$ cat config.mk
export PLATFORM = asap7
export DESIGN_NAME = uart_tx_serializer
export DESIGN_NICKNAME = d
export VERILOG_FILES = /design/src/rtl/uart_tx_serializer.sv
export SDC_FILE = /design/constraint.sdc
export NUM_CORES = 1
export LEC_CHECK = 0
export BUFFER_PORTS_ARGS = -buffer_cell BUFx2_ASAP7_75t_R
export CAP_MARGIN = 20
export CORE_ASPECT_RATIO = 0.75
export CORE_UTILIZATION = 45
export CORNER = WC
export DETAILED_ROUTE_END_ITERATION = 6
export HOLD_SLACK_MARGIN = 8.0
export PLACE_DENSITY_LB_ADDON = 0.15
export SYNTH_ARGS = -nofsm -noshare
export SYNTH_HDL_FRONTEND = slang
export SYNTH_SLANG_ARGS = --single-unit
$ cat constraint.sdc
# times in ps, capacitances in fF
create_clock -name clkin -period 390 [get_ports clkin]
set_input_delay 117 -clock clkin [delete_from_list [all_inputs] [get_ports clkin]]
set_output_delay 117 -clock clkin [all_outputs]
set_load 2 [all_outputs]
$ cat src/rtl/uart_tx_serializer.sv
// UART transmit serializer: baud-tick synchronizer, byte FIFO, and frame shifter
// producing start / LSB-first data / optional parity / stop bit(s) on txd.
//
// state    | meaning
// ---------+-------------------------------------------------
// S_IDLE   | line idle high, waiting for a tick with data queued
// S_START  | start bit (0) on the line
// S_DATA   | data bits, LSB first, bit_cnt = bit on the line
// S_PARITY | parity bit on the line
// S_STOP   | stop bit(s) on the line, stop_cnt = stop bit index
module uart_tx_serializer #(
    parameter int DATA_BITS  = 8,
    parameter int PARITY     = 0,
    parameter int STOP_BITS  = 1,
    parameter int FIFO_DEPTH = 4
) (
    input  logic                          clkin,
    input  logic                          rst,
    input  logic                          baud_clk,
    input  logic [DATA_BITS-1:0]          tx_data,
    input  logic                          tx_valid,
    output logic                          tx_ready,
    output logic                          txd,
    output logic                          busy,
    output logic [$clog2(FIFO_DEPTH):0]   fifo_count
);

    localparam int AW = $clog2(FIFO_DEPTH);
    localparam int CW = AW + 1;
    localparam int BW = $clog2(DATA_BITS);

    typedef enum logic [2:0] {
        S_IDLE,
        S_START,
        S_DATA,
        S_PARITY,
        S_STOP
    } state_t;

    state_t               state;
    logic                 s1, s2, s3;
    logic                 tick;
    logic [DATA_BITS-1:0] mem [FIFO_DEPTH];
    logic [AW-1:0]        wr_ptr;
    logic [AW-1:0]        rd_ptr;
    logic [DATA_BITS-1:0] head;
    logic                 push;
    logic                 pop;
    logic                 fifo_nonempty;
    logic [DATA_BITS-1:0] shreg;
    logic                 par_bit;
    logic [BW-1:0]        bit_cnt;
    logic                 stop_cnt;
    logic                 stop_last;

    function automatic logic parity_of(input logic [DATA_BITS-1:0] d);
        return (PARITY == 2) ? ~^d : ^d;
    endfunction

    // baud_clk is asynchronous: two flops for metastability, a third for edge detect
    always_ff @(posedge clkin or negedge rst) begin
        if (!rst) begin
            s1 <= 1'b0;
            s2 <= 1'b0;
            s3 <= 1'b0;
        end else begin
            s1 <= baud_clk;
            s2 <= s1;
            s3 <= s2;
        end
    end

    assign tick = s2 & ~s3;

    assign fifo_nonempty = (fifo_count != '0);
    assign tx_ready      = (fifo_count < CW'(FIFO_DEPTH));
    assign push          = tx_valid && tx_ready;
    assign stop_last     = (stop_cnt == 1'(STOP_BITS - 1));
    assign pop           = tick && fifo_nonempty &&
                           ((state == S_IDLE) || ((state == S_STOP) && stop_last));
    assign head          = mem[rd_ptr];

    always_ff @(posedge clkin) begin
        if (push) begin
            mem[wr_ptr] <= tx_data;
        end
    end

    // Depth is a power of two, so the pointers wrap by natural overflow
    always_ff @(posedge clkin or negedge rst) begin
        if (!rst) begin
            wr_ptr     <= '0;
            rd_ptr     <= '0;
            fifo_count <= '0;
        end else begin
            if (push) begin
                wr_ptr <= wr_ptr + 1'b1;
            end
            if (pop) begin
                rd_ptr <= rd_ptr + 1'b1;
            end
            case ({push, pop})
                2'b10:   fifo_count <= fifo_count + 1'b1;
                2'b01:   fifo_count <= fifo_count - 1'b1;
                default: fifo_count <= fifo_count;
            endcase
        end
    end

    always_ff @(posedge clkin or negedge rst) begin
        if (!rst) begin
            state    <= S_IDLE;
            txd      <= 1'b1;
            busy     <= 1'b0;
            shreg    <= '0;
            par_bit  <= 1'b0;
            bit_cnt  <= '0;
            stop_cnt <= 1'b0;
        end else if (tick) begin
            case (state)
                S_IDLE: begin
                    if (fifo_nonempty) begin
                        shreg   <= head;
                        par_bit <= parity_of(head);
                        txd     <= 1'b0;
                        busy    <= 1'b1;
                        state   <= S_START;
                    end
                end
                S_START: begin
                    txd     <= shreg[0];
                    shreg   <= shreg >> 1;
                    bit_cnt <= '0;
                    state   <= S_DATA;
                end
                S_DATA: begin
                    if (bit_cnt == BW'(DATA_BITS - 1)) begin
                        if (PARITY != 0) begin
                            txd   <= par_bit;
                            state <= S_PARITY;
                        end else begin
                            txd      <= 1'b1;
                            stop_cnt <= 1'b0;
                            state    <= S_STOP;
                        end
                    end else begin
                        txd     <= shreg[0];
                        shreg   <= shreg >> 1;
                        bit_cnt <= bit_cnt + 1'b1;
                    end
                end
                S_PARITY: begin
                    txd      <= 1'b1;
                    stop_cnt <= 1'b0;
                    state    <= S_STOP;
                end
                S_STOP: begin
                    if (stop_last) begin
                        // Queued byte starts immediately: no idle bit between frames
                        if (fifo_nonempty) begin
                            shreg   <= head;
                            par_bit <= parity_of(head);
                            txd     <= 1'b0;
                            state   <= S_START;
                        end else begin
                            txd   <= 1'b1;
                            busy  <= 1'b0;
                            state <= S_IDLE;
                        end
                    end else begin
                        stop_cnt <= stop_cnt + 1'b1;
                    end
                end
                default: begin
                    txd   <= 1'b1;
                    busy  <= 1'b0;
                    state <= S_IDLE;
                end
            endcase
        end
    end

endmodule

==> results of run 1 <==
routing by layer:
metal / part of all wire [%] / up-vias / track usage (%)
M7: 0 / - / 0
M6: 0 / 0 / 0
M2: 46 / 1473 / 16.6
M1: - / 1095 / -
M4: 8.0 / 20 / 3.44
M5: 2.2 / 0 / 1.65
M3: 43 / 91 / 10.6
cells in the final DEF, fill, tap and decap left out, drive strengths merged:
master | Yosys | final
OR4 | 2 | 2
OR3 | 10 | 10
NAND2 | 31 | 31
DFFHQN | 32 | 32
AOI22 | 1 | 1
AND4 | 2 | 2
AOI211 | 1 | 1
INV | 36 | 37
NOR2 | 34 | 34
AND2 | 7 | 7
TIEHI | 1 | 26
OA21 | 8 | 8
BUF | 15 | 65
AO32 | 3 | 3
AND3 | 6 | 6
XOR2 | 2 | 2
OR2 | 1 | 1
XNOR2 | 5 | 5
OAI22 | 2 | 2
NAND3 | 1 | 1
AOI21 | 12 | 12
AO22 | 1 | 1
OAI21 | 3 | 3
DFFASRHQN | 26 | 26
AO21 | 40 | 40
OA211 | 15 | 15
Yosys cell counts (3+ instances only):
cell type,n
AND2x2,5
AND3x1,6
AO21x1,40
AO32x1,3
AOI21x1,12
BUFx2,4
BUFx3,4
BUFx6f,4
DFFASRHQNx1,26
DFFHQNx1,32
INVx1,36
NAND2x1,31
NOR2x1,34
OA211x2,15
OA21x2,8
OAI21x1,3
OR3x1,10
XNOR2x2,5
metrics by stage:
step	setup TNS (ps)	cell area, um2
2_1_floorplan	-63.4	42.4
3_3_place_gp	0	45.1
3_5_place_dp	0	45.1
4_1_cts	0	47.6
5_1_grt	-17.3	48.8
6_report	0	48.8
final timing paths:
kind / start / to / slack [ps] / cells past startpoint
max: fifo_count[0] / fifo_count[0] / 8 / 3
min in group asynchronous: rst / s2 / 30 / 1
max in group asynchronous: rst / shreg[4] / 255 / 2
min: baud_clk / s1 / 26 / 1
min reg2reg: s1 / s2 / 70 / 1
max reg2reg: fifo_count[0] / fifo_count[1] / 8 / 6
layout make-up:
class / instances / area share (%)
clock buffer: 15 / 3.62
clock inverter: 1 / 0.150
inverter: 36 / 3.44
multi-input combinational: 187 / 38.2
sequential: 58 / 39.4
tap: 60 / 3.59
tie: 26 / 2.33
timing repair buffer: 50 / 9.27
where the power goes:
part	switching, W	total [W]	internal, W	leakage (nW)
registers	0.0000487	0.000295	0.000246	162
clock network	0.0000479	0.000112	0.0000638	31.0
logic	0.000173	0.000378	0.000205	302
total	0.000269	0.000784	0.000514	495
cells by family after synthesis:
| family | after synthesis | share of synthesized area, % |
|---|---|---|
| buffers and inverters | 51 | 7.83 |
| AO/OA/AOI/OAI | 86 | 21.8 |
| flip-flops | 58 | 46.8 |
| XOR/XNOR | 7 | 2.74 |
| other | 1 | 0.107 |
| AND/OR/NAND/NOR | 94 | 20.7 |
flip-flops by register name, summed over array words and instances, names as in the netlist:
signal,flops
mem,32
shreg,8
bit_cnt,3
fifo_count,3
state,3
rd_ptr,2
wr_ptr,2
busy,1
s1,1
s2,1
s3,1
txd,1
repair_timing:
action | in CTS | in global routing
resized for setup | 9 | 16
pin swaps | 0 | 3
setup endpoints to repair | 5 | 13
setup buffers | 6 | 9
hold endpoints to repair | 0 | 0
cloned | 0 | 1
critical path, cell delays in order, from the launching register on:
cell and delay [ps]:
DFFASRHQNx1 96, BUFx3 41, INVx3 15, BUFx6f 24
==> results.rst, run 1 <==
.. list-table::
   :header-rows: 1

   * - Metric
     - Value
   * - Area of the multi-input gates
     - 18.6 um2
   * - Row count
     - 30
   * - Die ar.
     - 134 um2
   * - Worst slack after detailed placement
     - 0.799 ps
   * - Master cell of the clock root buffer
     - BUFx4
   * - Clock H-tree levels
     - 3
   * - Wire length of the first global-routing pass
     - 1.10 mm
   * - Core ar.
     - 88.8 um2
   * - DRT M2 WL
     - 311 um
   * - Crit. End Element
     - output port
   * - Routed vias/inst
     - 6.19
   * - # nets final
     - 380
   * - Number of fillers in the final layout
     - 498
   * - M3 routed WL
     - 291 um
   * - Highest attainable clock frequency
     - 2620 MHz
   * - Critical Setup Path Class
     - flip-flop to output port
   * - Arrival time at the worst endpoint
     - 265 ps
   * - Max-capacitance violation count
     - 0
   * - Worst hold slack after final layout
     - 25.9 ps
   * - Number of buffers created by CTS
     - 9
   * - CP required
     - 273 ps
   * - Detailed-route DRC error count
     - 0
   * - Post-synthesis average cell area
     - 0.138 um2
   * - Leading register cell type out of synthesis
     - DFFHQNx1
   * - Maximum number of pins on one net before global-route repair
     - 35
   * - Number of hold violations in the final report
     - 0
   * - Detailed Route Iter0 Violations
     - 58
   * - Aggregate routed wire length
     - 673 um
   * - Share of the synthesized area in the top cell type
     - 24.1%
   * - Largest driver fanout on the critical path
     - 3
   * - Biggest area contributors in the synthesized netlist
     - DFFASRHQNx1 24%, DFFHQNx1 23%, AO21x1 8.5%, NOR2x1 7.3%, NAND2x1 6.6%
   * - Number of different library cells in the post-synthesis netlist
     - 31
   * - Period minus WS final
     - 382 ps
   * - Count of final max-slew check failures
     - 0
   * - Fin Clk Skew
     - 5.00 ps
   * - Total routing resource utilization after global routing
     - 6.47%
   * - Total setup violations reported at the end of the flow
     - 0
   * - Yosys warns
     - 1
   * - Effective utilization at floorplan
     - 46.1%
   * - IO Port Bufs
     - 17
   * - Outcome
     - completed
   * - Vias in the first global route
     - 2397
   * - Cell taking the most area after synthesis
     - DFFASRHQNx1
   * - Setup repair after global routing missed its margin
     - yes
   * - Syn Inst Count
     - 297
   * - Placer Congestion
     - 0.520
   * - DR pass1 iterations
     - 3
   * - WL/cell
     - 1.55 um
   * - Layout Area Growth over Synthesis
     - 19.0%
   * - Kind of path behind the tightest hold check
     - input port to flip-flop
   * - Layout cell share with drive strength beyond 1
     - 29.8%
   * - Worst-Skew Late Latency
     - 89 ps
   * - Portion of the clock cycle consumed by the worst path in the final layout
     - 97.9%
   * - CTS sink cnt
     - 58
   * - Clock transition time at the flip-flop clock pins of the worst setup and hold paths
     - 29 ps
   * - Cells after DPL
     - 402
   * - Synthesis-stage register bit count
     - 58
   * - Smallest setup slack after layout
     - 8.28 ps
   * - Die Width
     - 13.0 um
   * - Buffer depth of the longest clock path
     - 2
   * - Final ANT Viol Nets
     - 0
   * - Number of non-filler instances in the completed layout
     - 433
   * - Register Area
     - 19.2 um2
   * - Worst VDD drop
     - 5.52 mV
   * - Sequential area share after synthesis
     - 46.8%
   * - Top-Level Pins
     - 18
   * - GRT overflow
     - 0
   * - Clock tree from TritonCTS
     - done
   * - Async SR Flop Fraction
     - 44.8%
   * - Final core occ
     - 54.9%
   * - Count of hold buffers inserted by post-cts repair
     - 0
   * - Power density over the cells
     - 16100 nW/um2
   * - HPWL after detailed placement
     - 462 um
   * - Slew at the pin closest to its max-slew limit
     - 97.1 ps
   * - Overall power of the completed layout
     - 0.000784 W
   * - Die boundary height
     - 10.3 um
   * - Combined area of all synthesized cells
     - 41.0 um2
   * - Number of antenna cells inserted
     - 0
   * - Type of origin of the critical path
     - flip-flop
   * - Static Leak
     - 495 nW
   * - Routed vias
     - 2679
   * - Worst slew slack as a fraction of its limit
     - 69.6%
   * - Total M4 wirelength after detailed routing
     - 54 um
Power figures use the tool's default switching activity.
==> run 2: changes to the inputs <==
- PLACE_DENSITY: not set -> 0.66
- PLACE_DENSITY_LB_ADDON: 0.15 -> not set
==> run 2 against run 1 <==
Non-clock buffer count up 2; global-route usage about the same; cell count up 0.46%; routed wire length down 0.45%; count of clock-buffer cells in the layout unchanged; critical path depth unchanged; critical endpoint is now fifo_count[1]; via count up 0.93%; setup slack worse by 2.6 ps; sequential power about the same; highest routed layer unchanged; fmax down 0.67%; sequential share of layout area up 0.15 points.
==> results.rst, run 2 (synthesis gave the netlist of run 1 again) <==
.. list-table::
   :header-rows: 1

   * - Metric
     - Value
   * - WL/cell
     - 1.54 um
   * - Outcome
     - completed
   * - GR M3 Demand/Resource
     - 11.6%
   * - Period minus WS final
     - 384 ps
   * - Power density over the cells
     - 16000 nW/um2
   * - Smallest setup slack after layout
     - 5.71 ps
   * - Count of final max-slew check failures
     - 0
   * - Total routing resource utilization after global routing
     - 6.48%
   * - Type of origin of the critical path
     - flip-flop
   * - GRT overflow
     - 0
   * - Worst slew slack as a fraction of its limit
     - 65.5%
   * - Wire length of the first global-routing pass
     - 1.11 mm
   * - Layout cell share with drive strength beyond 1
     - 29.9%
   * - Placer Congestion
     - 0.517
   * - Max-capacitance violation count
     - 0
   * - Highest attainable clock frequency
     - 2600 MHz
   * - Placed standard-cell area
     - 45.3 um2
   * - Core ar.
     - 88.8 um2
   * - Row count
     - 30
   * - Die boundary height
     - 10.3 um
   * - Crit-path max cell delay
     - 99 ps
   * - Total negative slack
     - 0 ps
   * - Vias in the first global route
     - 2414
   * - Setup repair after global routing missed its margin
     - yes
   * - HPWL after detailed placement
     - 465 um
   * - Final ANT Viol Nets
     - 0
   * - Worst VDD drop
     - 6.32 mV
   * - M4 usage in global routing
     - 3.05%
   * - Detailed-route DRC error count
     - 0
   * - Clock tree from TritonCTS
     - done
   * - Leading cell type in the layout, fill and taps excluded
     - AO21x1
   * - Most frequent cells in the layout
     - 40 x AO21x1, 34 x NOR2x1, 32 x INVx1, 32 x DFFHQNx1, 31 x NAND2x1
   * - Number of hold violations in the final report
     - 0
   * - Slew at the pin closest to its max-slew limit
     - 111 ps
   * - Clock transition time at the flip-flop clock pins of the worst setup and hold paths
     - 29 ps
   * - # nets final
     - 382
   * - DR pass1 iterations
     - 2
   * - Critical Setup Path Class
     - flip-flop to output port
   * - Number of buffers created by CTS
     - 9
   * - Worst slack after detailed placement
     - 18.8 ps
   * - Top-Level Pins
     - 18
   * - Routed vias/inst
     - 6.22
   * - Die Width
     - 13.0 um
   * - Top flop regs
     - mem x32, shreg x8
   * - Layout Area Growth over Synthesis
     - 18.6%
   * - Detailed Route Iter0 Violations
     - 59
   * - Kind of path behind the tightest hold check
     - input port to flip-flop
   * - Largest driver fanout on the critical path
     - 2
   * - Maximum number of pins on one net before global-route repair
     - 28
   * - Final core occ
     - 54.7%
   * - Global routing M2 resource utilization
     - 15.9%
   * - Clock H-tree levels
     - 3
   * - Static Leak
     - 490 nW
   * - Register bank with the most flops
     - mem
   * - Category of cells accounting for the largest share of critical-path delay
     - flip-flops
   * - Crit. End Element
     - output port
   * - CP required
     - 273 ps
   * - Arrival time at the worst endpoint
     - 267 ps
   * - Portion of the clock cycle consumed by the worst path in the final layout
     - 98.5%
   * - CTS sink cnt
     - 58
   * - Buffer depth of the longest clock path
     - 2
   * - Worst hold slack after final layout
     - 27.1 ps
   * - Master cell of the clock root buffer
     - BUFx4
   * - Count of hold buffers inserted by post-cts repair
     - 0
   * - Cell with the largest stage delay on the worst path
     - DFFASRHQNx1
   * - Worst-Skew Late Latency
     - 88 ps
   * - IO Port Bufs
     - 17
   * - Effective utilization at floorplan
     - 46.1%
   * - Most heavily used metal layer in global routing
     - M2
   * - Routed vias
     - 2704
   * - Total setup violations reported at the end of the flow
     - 0
   * - Number of fillers in the final layout
     - 468
   * - Die ar.
     - 134 um2
   * - Number of flip-flops under the largest register name
     - 32
   * - Layout Cell Area excl Fill
     - 48.6 um2
   * - Number of antenna cells inserted
     - 0
   * - Buffers and inverters on the worst path
     - 3
   * - Cells traversed along the worst timing path
     - BUFx3, INVx2, BUFx6f
   * - Aggregate routed wire length
     - 670 um
   * - Fin Clk Skew
     - 5.08 ps
==> run 2: layer usage <==
layer | part of all wire [%] | routed length, um
M6 | 0 | 0
M2 | 43 | 290
M4 | 8.1 | 54
M7 | 0 | 0
M3 | 47 | 314
M5 | 1.5 | 10
==> run 2: worst paths after layout <==
path | cells past startpoint | to | slack (ps) | start
max | 3 | fifo_count[1] | 6 | fifo_count[1]
min | 1 | s1 | 27 | baud_clk
max reg2reg | 6 | rd_ptr[1] | 7 | fifo_count[1]
min reg2reg | 1 | s2 | 68 | s1
max in group asynchronous | 2 | shreg[6] | 249 | rst
min in group asynchronous | 1 | wr_ptr[1] | 36 | rst
==> run 2: cell type report <==
class / count / area (um2) / share of cell area, %
sequential: 58 / 19.2 / 39.5
multi-input combinational: 187 / 18.5 / 38.2
timing repair buffer: 52 / 4.68 / 9.64
tap: 60 / 1.75 / 3.60
inverter: 36 / 1.65 / 3.39
clock buffer: 15 / 1.56 / 3.21
tie: 26 / 1.14 / 2.34
clock inverter: 1 / 0.0729 / 0.150
==> run 2: power by group <==
part / internal, W / leakage (nW) / switching (W)
registers: 0.000246 / 162 / 0.0000484
logic: 0.000208 / 302 / 0.000174
clock network: 0.0000531 / 26.0 / 0.0000487
==> run 2: metrics by stage <==
step                      std cells  power [W]
after floorplan                 322   0.000609
after CTS                       425   0.000765
final                           435   0.000778
after global placement          404   0.000652
after global routing            435   0.000809
after detailed placement        404   0.000655
==> run 2: repair_timing <==
action                     in CTS  in global routing
pin swaps                       0                  2
setup buffers                   5                  9
setup endpoints to repair       4                 10
cloned                          0                  1
resized for setup               9                 11
==> run 3: changes to the inputs <==
- PLACE_DENSITY: 0.66 -> 0.65
- clock period: 390 -> 409 ps (I/O delays scaled with it)
==> run 3 against run 2 <==
Non-clock buffer count is 11 lower; via count is 3.3% lower; sequential share of layout area is 1.1 points higher; total power is 6.7% lower; critical path depth stayed put; sequential cell count stayed put; routed wire length is 1.8% lower; sequential power is 5% lower; clock power hardly changed; combinational power is 11% lower; die area stayed put; critical path type unchanged.
==> results.rst, run 3 (synthesis gave the netlist of run 1 again) <==
.. list-table::
   :header-rows: 1

   * - Metric
     - Value
   * - Number of hold violations in the final report
     - 0
   * - Fin Clk Skew
     - 6.87 ps
   * - Placer Congestion
     - 0.539
   * - Register bank with the most flops
     - mem
   * - CTS sink cnt
     - 58
   * - Portion of the clock cycle consumed by the worst path in the final layout
     - 96.9%
   * - Type of origin of the critical path
     - flip-flop
   * - Period minus WS final
     - 396 ps
   * - Routed vias
     - 2616
   * - CP required
     - 286 ps
   * - DR pass1 iterations
     - 3
   * - Top-Level Pins
     - 18
   * - Count of hold buffers inserted by post-cts repair
     - 0
   * - Layout Area Growth over Synthesis
     - 15.4%
   * - Area of the multi-input gates
     - 18.5 um2
   * - HPWL after detailed placement
     - 458 um
   * - Leading cell type in the layout, fill and taps excluded
     - AO21x1
   * - R2R Path Start
     - fifo_count[1]
   * - Worst VDD drop
     - 4.97 mV
   * - Final ANT Viol Nets
     - 0
   * - # nets final
     - 371
   * - Smallest setup slack after layout
     - 12.7 ps
   * - Power density over the cells
     - 15400 nW/um2
   * - Layout cell share with drive strength beyond 1
     - 27.2%
   * - Buffer depth of the longest clock path
     - 2
   * - Crit. End Element
     - output port
   * - Reg-to-reg endpoint
     - rd_ptr[1]
   * - Worst min-delay path startpoint
     - baud_clk
   * - Top flop regs
     - mem x32, shreg x8
   * - Worst slack after detailed placement
     - 21.4 ps
   * - Critical path capture point
     - fifo_count[2]
   * - Worst Reg2Reg Path Length in Cells
     - 6
   * - Highest attainable clock frequency
     - 2520 MHz
   * - Total setup violations reported at the end of the flow
     - 0
   * - Critical Setup Path Class
     - flip-flop to output port
   * - Worst-Skew Late Latency
     - 90 ps
   * - Number of buffers created by CTS
     - 9
   * - Slew at the pin closest to its max-slew limit
     - 137 ps
   * - Die Width
     - 13.0 um
   * - Number of fillers in the final layout
     - 503
   * - Clock H-tree levels
     - 3
   * - Number of flip-flops under the largest register name
     - 32
   * - Static Leak
     - 457 nW
   * - Worst hold slack after final layout
     - 30.1 ps
   * - Effective utilization at floorplan
     - 46.1%
   * - Kind of path behind the tightest hold check
     - input port to flip-flop
   * - Most frequent cells in the layout
     - 40 x AO21x1, 34 x NOR2x1, 33 x INVx1, 32 x DFFHQNx1
   * - Outcome
     - completed
   * - Maximum number of pins on one net before global-route repair
     - 35
   * - Die boundary height
     - 10.3 um
   * - Origin of the worst setup path
     - fifo_count[2]
   * - Master cell of the clock root buffer
     - BUFx4
   * - Die ar.
     - 134 um2
   * - Largest driver fanout on the critical path
     - 4
   * - GRT overflow
     - 0
   * - Number of instances on the worst hold path
     - 1
   * - Total routing resource utilization after global routing
     - 6.50%
   * - Clock tree from TritonCTS
     - done
   * - Wire length of the first global-routing pass
     - 1.11 mm
   * - Arrival time at the worst endpoint
     - 274 ps
   * - IO Port Bufs
     - 17
   * - Detailed-route DRC error count
     - 0
   * - Row count
     - 30
   * - Aggregate routed wire length
     - 658 um
   * - Routed vias/inst
     - 6.17
   * - Core ar.
     - 88.8 um2
   * - Max-capacitance violation count
     - 0
   * - Clock transition time at the flip-flop clock pins of the worst setup and hold paths
     - 31 ps
   * - Vias in the first global route
     - 2424
   * - Register Area
     - 19.2 um2
   * - Detailed Route Iter0 Violations
     - 44
   * - Register-to-register setup slack
     - 13 ps
   * - Count of final max-slew check failures
     - 0
   * - WL/cell
     - 1.55 um
   * - Number of antenna cells inserted
     - 0
   * - Worst slew slack as a fraction of its limit
     - 57.1%
## run 3: where the power goes
part	switching (W)	internal (W)	leakage, nW	total, W
Clock	0.0000466	0.0000581	29.8	0.000105
Combinational	0.000161	0.000180	265	0.000341
Sequential	0.0000457	0.000234	162	0.000280
## run 3: critical path: stages (launching register included)
cell	delay, ps
DFFASRHQNx1	99
BUFx3	41
INVx1	13
BUFx2	30
## run 3: worst min-delay path by stage
stage / slack, ps / end
6_report: 30 / s1
2_1_floorplan: 67 / s2
4_1_cts: 27 / s1
3_3_place_gp: 67 / s2
3_5_place_dp: 69 / s2
5_1_grt: 23 / s1
## run 3: metal layers
metal  vias to the layer above  track usage [%]  wire length (um)
M2                        1420             16.1               295
M4                          19             2.90                47
M3                         100             11.1               298
M6                           0                0                 0
M5                           0             2.25                17
M1                        1077                -                 -
M7                           -                0                 0
## run 3: timing repair
action / in CTS / in global routing
setup endpoints to repair: 3 / 3
cloned: 0 / 0
pin swaps: 0 / 0
gates resized for setup: 2 / 6
setup buffers: 2 / 4
## run 3: through the flow
| stage | TNS, ps | cells | util, % | instance area (um2) | power [W] |
|---|---|---|---|---|---|
| floorplan | 0 | 322 | - | 42.1 | 0.000576 |
| global placement | 0 | 402 | 50.6 | 45.0 | 0.000614 |
| detailed placement | 0 | 402 | 50.6 | 45.0 | 0.000617 |
| CTS | 0 | 420 | 52.8 | 46.9 | 0.000723 |
| global route | -2.97 | 424 | 53.2 | 47.3 | 0.000756 |
| finish | 0 | 424 | 53.2 | 47.3 | 0.000726 |
## run 3: area by class of cell
class / instances / share of cell area [%]
clock buffers: 15 / 3.58
clock inverters: 1 / 0.154
inverters: 36 / 3.45
multi-input cells: 187 / 39.2
flip-flops and latches: 58 / 40.6
well taps: 60 / 3.70
tie cells: 26 / 2.41
repair buffers: 41 / 6.94
